==> src/rtl/id_issue_stage.sv <==
// Decode/issue stage in front of a pipelined ALU: reads a 4x8 register file,
// issues registered operands, tracks in-flight ops, and writes results back.
module id_issue_stage #(
    parameter int ALU_LATENCY = 1
) (
    input  logic        clk,
    input  logic        rst_n,
    input  logic        instr_valid,
    input  logic [15:0] instr,
    output logic        instr_ready,
    output logic [7:0]  A,
    output logic [7:0]  B,
    output logic [2:0]  control,
    output logic        issue_valid,
    input  logic [7:0]  alu_result,
    input  logic        alu_cout,
    output logic        wb_valid,
    output logic [1:0]  wb_addr,
    output logic [7:0]  wb_data,
    output logic        carry_flag
);

    localparam int         DEPTH   = ALU_LATENCY + 1;
    localparam logic [2:0] OP_LI   = 3'b110;
    localparam logic [2:0] OP_NOP  = 3'b111;
    localparam logic [2:0] ALU_ADD = 3'b000;

    logic [2:0] op;
    logic [1:0] rd, rs1, rs2;
    logic       imm_sel;
    logic [7:0] imm8;

    assign op      = instr[15:13];
    assign rd      = instr[12:11];
    assign rs1     = instr[10:9];
    assign imm_sel = instr[8];
    assign imm8    = instr[7:0];
    assign rs2     = instr[1:0];

    logic [7:0]       rf_q [4];
    logic [7:0]       rf_d [4];
    logic [7:0]       a_q, a_d, b_q, b_d;
    logic [2:0]       ctrl_q, ctrl_d;
    logic             carry_q, carry_d;
    logic [DEPTH-1:0] trk_valid_q, trk_valid_d;
    logic [1:0]       trk_rd_q [DEPTH];
    logic [1:0]       trk_rd_d [DEPTH];

    logic       read_rs1, read_rs2, hazard, accept;
    logic [7:0] opnd1, opnd2;

    assign read_rs1 = (op != OP_LI) && (op != OP_NOP);
    assign read_rs2 = read_rs1 && !imm_sel;

    assign wb_valid = trk_valid_q[ALU_LATENCY];
    assign wb_addr  = trk_rd_q[ALU_LATENCY];
    assign wb_data  = alu_result;

    // A source still inside the ALU must wait; one at write-back is bypassed.
    always_comb begin
        // NOTE: every always_comb output gets a default first, so no path infers a latch.
        hazard = 1'b0;
        for (int k = 0; k < ALU_LATENCY; k++) begin
            if (trk_valid_q[k] && read_rs1 && (trk_rd_q[k] == rs1)) hazard = 1'b1;
            if (trk_valid_q[k] && read_rs2 && (trk_rd_q[k] == rs2)) hazard = 1'b1;
        end
    end

    assign opnd1       = (wb_valid && (wb_addr == rs1)) ? alu_result : rf_q[rs1];
    assign opnd2       = (wb_valid && (wb_addr == rs2)) ? alu_result : rf_q[rs2];
    assign instr_ready = !hazard;
    assign accept      = instr_valid && instr_ready;

    always_comb begin
        a_d            = a_q;
        b_d            = b_q;
        ctrl_d         = ctrl_q;
        trk_valid_d    = trk_valid_q << 1;
        trk_rd_d[0]    = rd;
        for (int k = 1; k < DEPTH; k++) trk_rd_d[k] = trk_rd_q[k-1];

        if (accept) begin
            if (op == OP_LI) begin
                a_d            = 8'd0;
                b_d            = imm8;
                ctrl_d         = ALU_ADD;
                trk_valid_d[0] = 1'b1;
            end else if (op != OP_NOP) begin
                a_d            = opnd1;
                b_d            = imm_sel ? imm8 : opnd2;
                ctrl_d         = op;
                trk_valid_d[0] = 1'b1;
            end
        end

        rf_d    = rf_q;
        carry_d = carry_q;
        if (wb_valid) begin
            rf_d[wb_addr] = alu_result;
            carry_d       = alu_cout;
        end
    end

    always_ff @(posedge clk or negedge rst_n) begin
        if (!rst_n) begin
            // NOTE: the register file is reset because reads right after reset must return 0.
            for (int i = 0; i < 4; i++) rf_q[i] <= 8'd0;
            for (int k = 0; k < DEPTH; k++) trk_rd_q[k] <= 2'd0;
            trk_valid_q <= '0;
            a_q         <= 8'd0;
            b_q         <= 8'd0;
            ctrl_q      <= 3'd0;
            carry_q     <= 1'b0;
        end else begin
            // NOTE: state updates use <= so every flop samples pre-edge values.
            rf_q        <= rf_d;
            trk_rd_q    <= trk_rd_d;
            trk_valid_q <= trk_valid_d;
            a_q         <= a_d;
            b_q         <= b_d;
            ctrl_q      <= ctrl_d;
            carry_q     <= carry_d;
        end
    end

    assign A           = a_q;
    assign B           = b_q;
    assign control     = ctrl_q;
    assign issue_valid = trk_valid_q[0];
    assign carry_flag  = carry_q;

endmodule

==> config.mk <==
export PLATFORM = asap7
export DESIGN_NAME = id_issue_stage
export DESIGN_NICKNAME = d
export VERILOG_FILES = /design/src/rtl/id_issue_stage.sv
export SDC_FILE = /design/constraint.sdc
export NUM_CORES = 1
export LEC_CHECK = 0
export ABC_AREA = 1
export BUFFER_PORTS_ARGS = -buffer_cell BUFx4_ASAP7_75t_R
export CAP_MARGIN = 20
export CORE_MARGIN = 1
export CORE_UTILIZATION = 59
export CORNER = BC
export CTS_CLUSTER_DIAMETER = 20
export CTS_CLUSTER_SIZE = 16
export DETAILED_ROUTE_END_ITERATION = 16
export PLACE_DENSITY = 0.89
export SYNTH_ARGS = -nofsm -noshare
export SYNTH_HDL_FRONTEND = slang
export SYNTH_SLANG_ARGS = --single-unit
==> constraint.sdc <==
# times in ps, capacitances in fF
create_clock -name clk -period 220 [get_ports clk]
set_clock_uncertainty 15 [all_clocks]
set_input_delay 22 -clock clk [delete_from_list [all_inputs] [get_ports clk]]
set_output_delay 22 -clock clk [all_outputs]
set_load 2 [all_outputs]
==> flow_summary.yaml <==
clocking:
  tritoncts: "built"
  numClockSinks: 58
  clk_latency_ps: 46
  cts_root_buf: "BUFx2"
  htreeDepth: 3
  cts_made_buffers: 9
  clockBufferDepth: 2
  clkTransAtPathRegs_ps: 24
global_route:
  grt_pass1_vias: 3977
  gr-total-overflow: 0
  grt_pass1_wl_mm: 1.809
  grtUsageTotal_pct: 10.04
  grt_max_degree: 59
sta:
  rsz0062_at_grt: "yes"
  hold_viol: 0
  fmax_ghz: 4.622
  relSlewSlack_pct: 34.60
  timing.final.crit_share_pct: 98.35
  period_needed_ps: 216.4
  setup_viol: 0
  final.setup.tns_ps: 0
  maxSlewViolCount: 0
  worst_slew_pin_slew_ps: 209.3
  postLayoutSetupSlackWorst_ps: 3.625
pwr:
  fin_total_pwr_mw: 1.347
  pwr-share-seq_pct: 36.7
  pwr-share-clk_pct: 25.3
  p_int_mw: 0.8563
  swShare_pct: 36.44
  power.leakage_nw: 35.64
  powerDensity_nw_per_um2: 18820
  power_frac_comb_pct: 38.0
  ir_worst_vdd_v: 0.006046
  p_switching_mw: 0.4909
setup_path:
  start_kind: "register"
  worst_ep_arrival_time_ps: 179
  crit_required_ps: 183
  cp_max_fo: 3
  worstSetupPathType: "reg -> out"
  end_kind: "primary output"
cells_and_area:
  drive_above_1_share_pct: 31.57
  n_fill_cell: 498
  layout_common_cells: "NOR2x1 (72), OAI21x1 (61), BUFx4 (59)"
  final_common_cell: "NOR2x1"
  seqCellArea_um2: 21.99
  syn_to_final_growth_pct: 24.23
  fin_nets: 628
  n_antenna_cell: 0
  multi_input_area_um2: 29.68
yosys:
  yosys.area_share.adder_pct: 0
  yosysSeqAreaShare_pct: 38.15
  synth_area_leaders: "DFFASRHQNx1 (38%), OAI21x1 (12%), NOR2x1 (11%)"
  synth-async-reset-ratio_pct: 100.0
  ys_ff_latch: 58
  synth-simple-area-share_pct: 23.40
  synth_compound_area_share_pct: 26.44
  ys.flop_type: "DFFASRHQNx1"
  synth_comb_area_leader: "compound AO/OA/AOI/OAI gates"
  synth_cell_types: 27
  synth_area_leader_cell: "DFFASRHQNx1"
  synth_top_area_share_pct: 38.15
  synth-xor-area-share_pct: 1.670
  syn_inst: 448
  syn_area_um2: 57.64
  ys_warn_count: 1
  syn-mean-instance-area_um2: 0.1286
place:
  hpwl_um: 803.2
  pre_cts_ws_ps: 21.05
  place_congestion: 0.5405
  io_buffer_count: 60
die:
  die_area_um2: 141.2
  start_util_pct: 60.33
  io_pins: 61
  core-area_um2: 95.53
  fp.dieW_um: 11.88
  dieHeight_um: 11.88
  fp-row-count: 36
detailed_routing:
  drt-vias-per-instance: 6.114
  drtIter0Drc: 48
  first_pass_iters: 3
  detail-route-antenna-nets: 0
  vias: 4139
  drc: 0
  wl_mm: 1.083
  wire_per_inst_um: 1.600
run_status:
  status: "complete, no violations"
min_path:
  hold_path_class: "in -> reg"
job:
  cap_violations: 0
-- power by group through the flow --
stage               Clock, mW  Sequential (mW)  Combinational (mW)
global route            0.353            0.498               0.538
floorplan                   0            0.493               0.390
global placement            0            0.502               0.485
CTS                     0.343            0.493               0.514
detailed placement          0            0.503               0.493
finish                  0.341            0.494               0.512
-- Yosys cell counts (2+ instances only) --
cell,number
DFFASRHQNx1,58
INVx1,58
INVx2,4
OAI22x1,3
NOR2x1,72
AOI21x1,36
AND3x1,2
XOR2x2,5
BUFx6f,3
INVx4,2
OA21x2,5
BUFx4f,2
NAND3x1,2
OR2x2,18
NAND2x1,29
BUFx3,5
OAI21x1,61
AO21x1,34
AND2x2,21
BUFx2,20
NAND2x2,2
-- logic make-up after synthesis --
family | Yosys count
simple gates | 148
compound gates | 139
buf+inv | 96
flops | 58
xor+xnor | 6
other cells | 1
-- what timing repair did --
item / CTS / global route
pin swaps: 5 / 2
endpoints found under the setup margin: 1 / 1
hold buffers: 43 / 0
resized for setup: 1 / 0
endpoints found under the hold margin: 110 / 0
setup buffers: 2 / 0
-- worst paths after layout --
kind | from | endpoint | slack, ps | cells after the start
min reg2reg | control[0]$_DFFE_PN0P_ | control[0]$_DFFE_PN0P_ | 24 | 1
max in group asynchronous | rst_n | rf_q[17]$_DFFE_PN0P_ | 122 | 3
max reg2reg | trk_rd_d[0]$_DFF_PN0_ | control[1]$_DFFE_PN0P_ | 13 | 8
min in group asynchronous | rst_n | trk_valid_q[0]$_DFF_PN0_ | 14 | 3
max | trk_rd_d[1]$_DFF_PN0_ | instr_ready | 4 | 5
min | instr[6] | B[6]$_DFFE_PN0P_ | 1 | 5
-- registers in the layout (all words and copies together), names as in the netlist --
| register | count |
|---|---|
| control | 3 |
| B | 8 |
| wb_addr | 2 |
| rf_q | 32 |
| carry_flag | 1 |
| A | 8 |
| trk_valid_q | 2 |
| trk_rd_d | 2 |
-- final cells by class --
class                      count  share of cell area [%]
clock buffer                  14                   2.321
clock inverter                 2                  0.2240
inverter                      65                   4.317
multi-input combinational    293                   41.46
sequential                    58                   30.71
tap                           72                   2.932
tie                           58                   3.543
timing repair buffer         115                   14.50
-- worst max-delay path: stages (launching register included) --
cell and delay (ps):
DFFASRHQNx1 54, XOR2x2 31, NAND3x1 8, AOI21x1 15, INVx1 10, BUFx4f 14
-- metal layers --
| layer | GRT usage [%] | routed length [µm] | vias up | part of all wire (%) |
|---|---|---|---|---|
| M1 | - | - | 1643 | - |
| M2 | 22.14 | 358 | 2210 | 33 |
| M3 | 20.96 | 551 | 243 | 51 |
| M4 | 2.950 | 135 | 43 | 12 |
| M5 | 3.085 | 37 | 0 | 3.4 |
| M6 | 0 | 0 | 0 | 0 |
| M7 | 0 | 0 | - | 0 |
-- per-stage QoR --
stage,hold WS (ps),utilization (%),std cells,cell area [µm²]
after floorplan,-9.904,-,505,60.13
after global placement,13.28,69.57,616,66.46
after detailed placement,13.32,69.57,616,66.46
after CTS,0.2505,74.95,677,71.60
after global routing,0.09042,74.95,677,71.60
final,0.9693,74.95,677,71.60
Note: power is estimated with default switching activity, not from simulation.
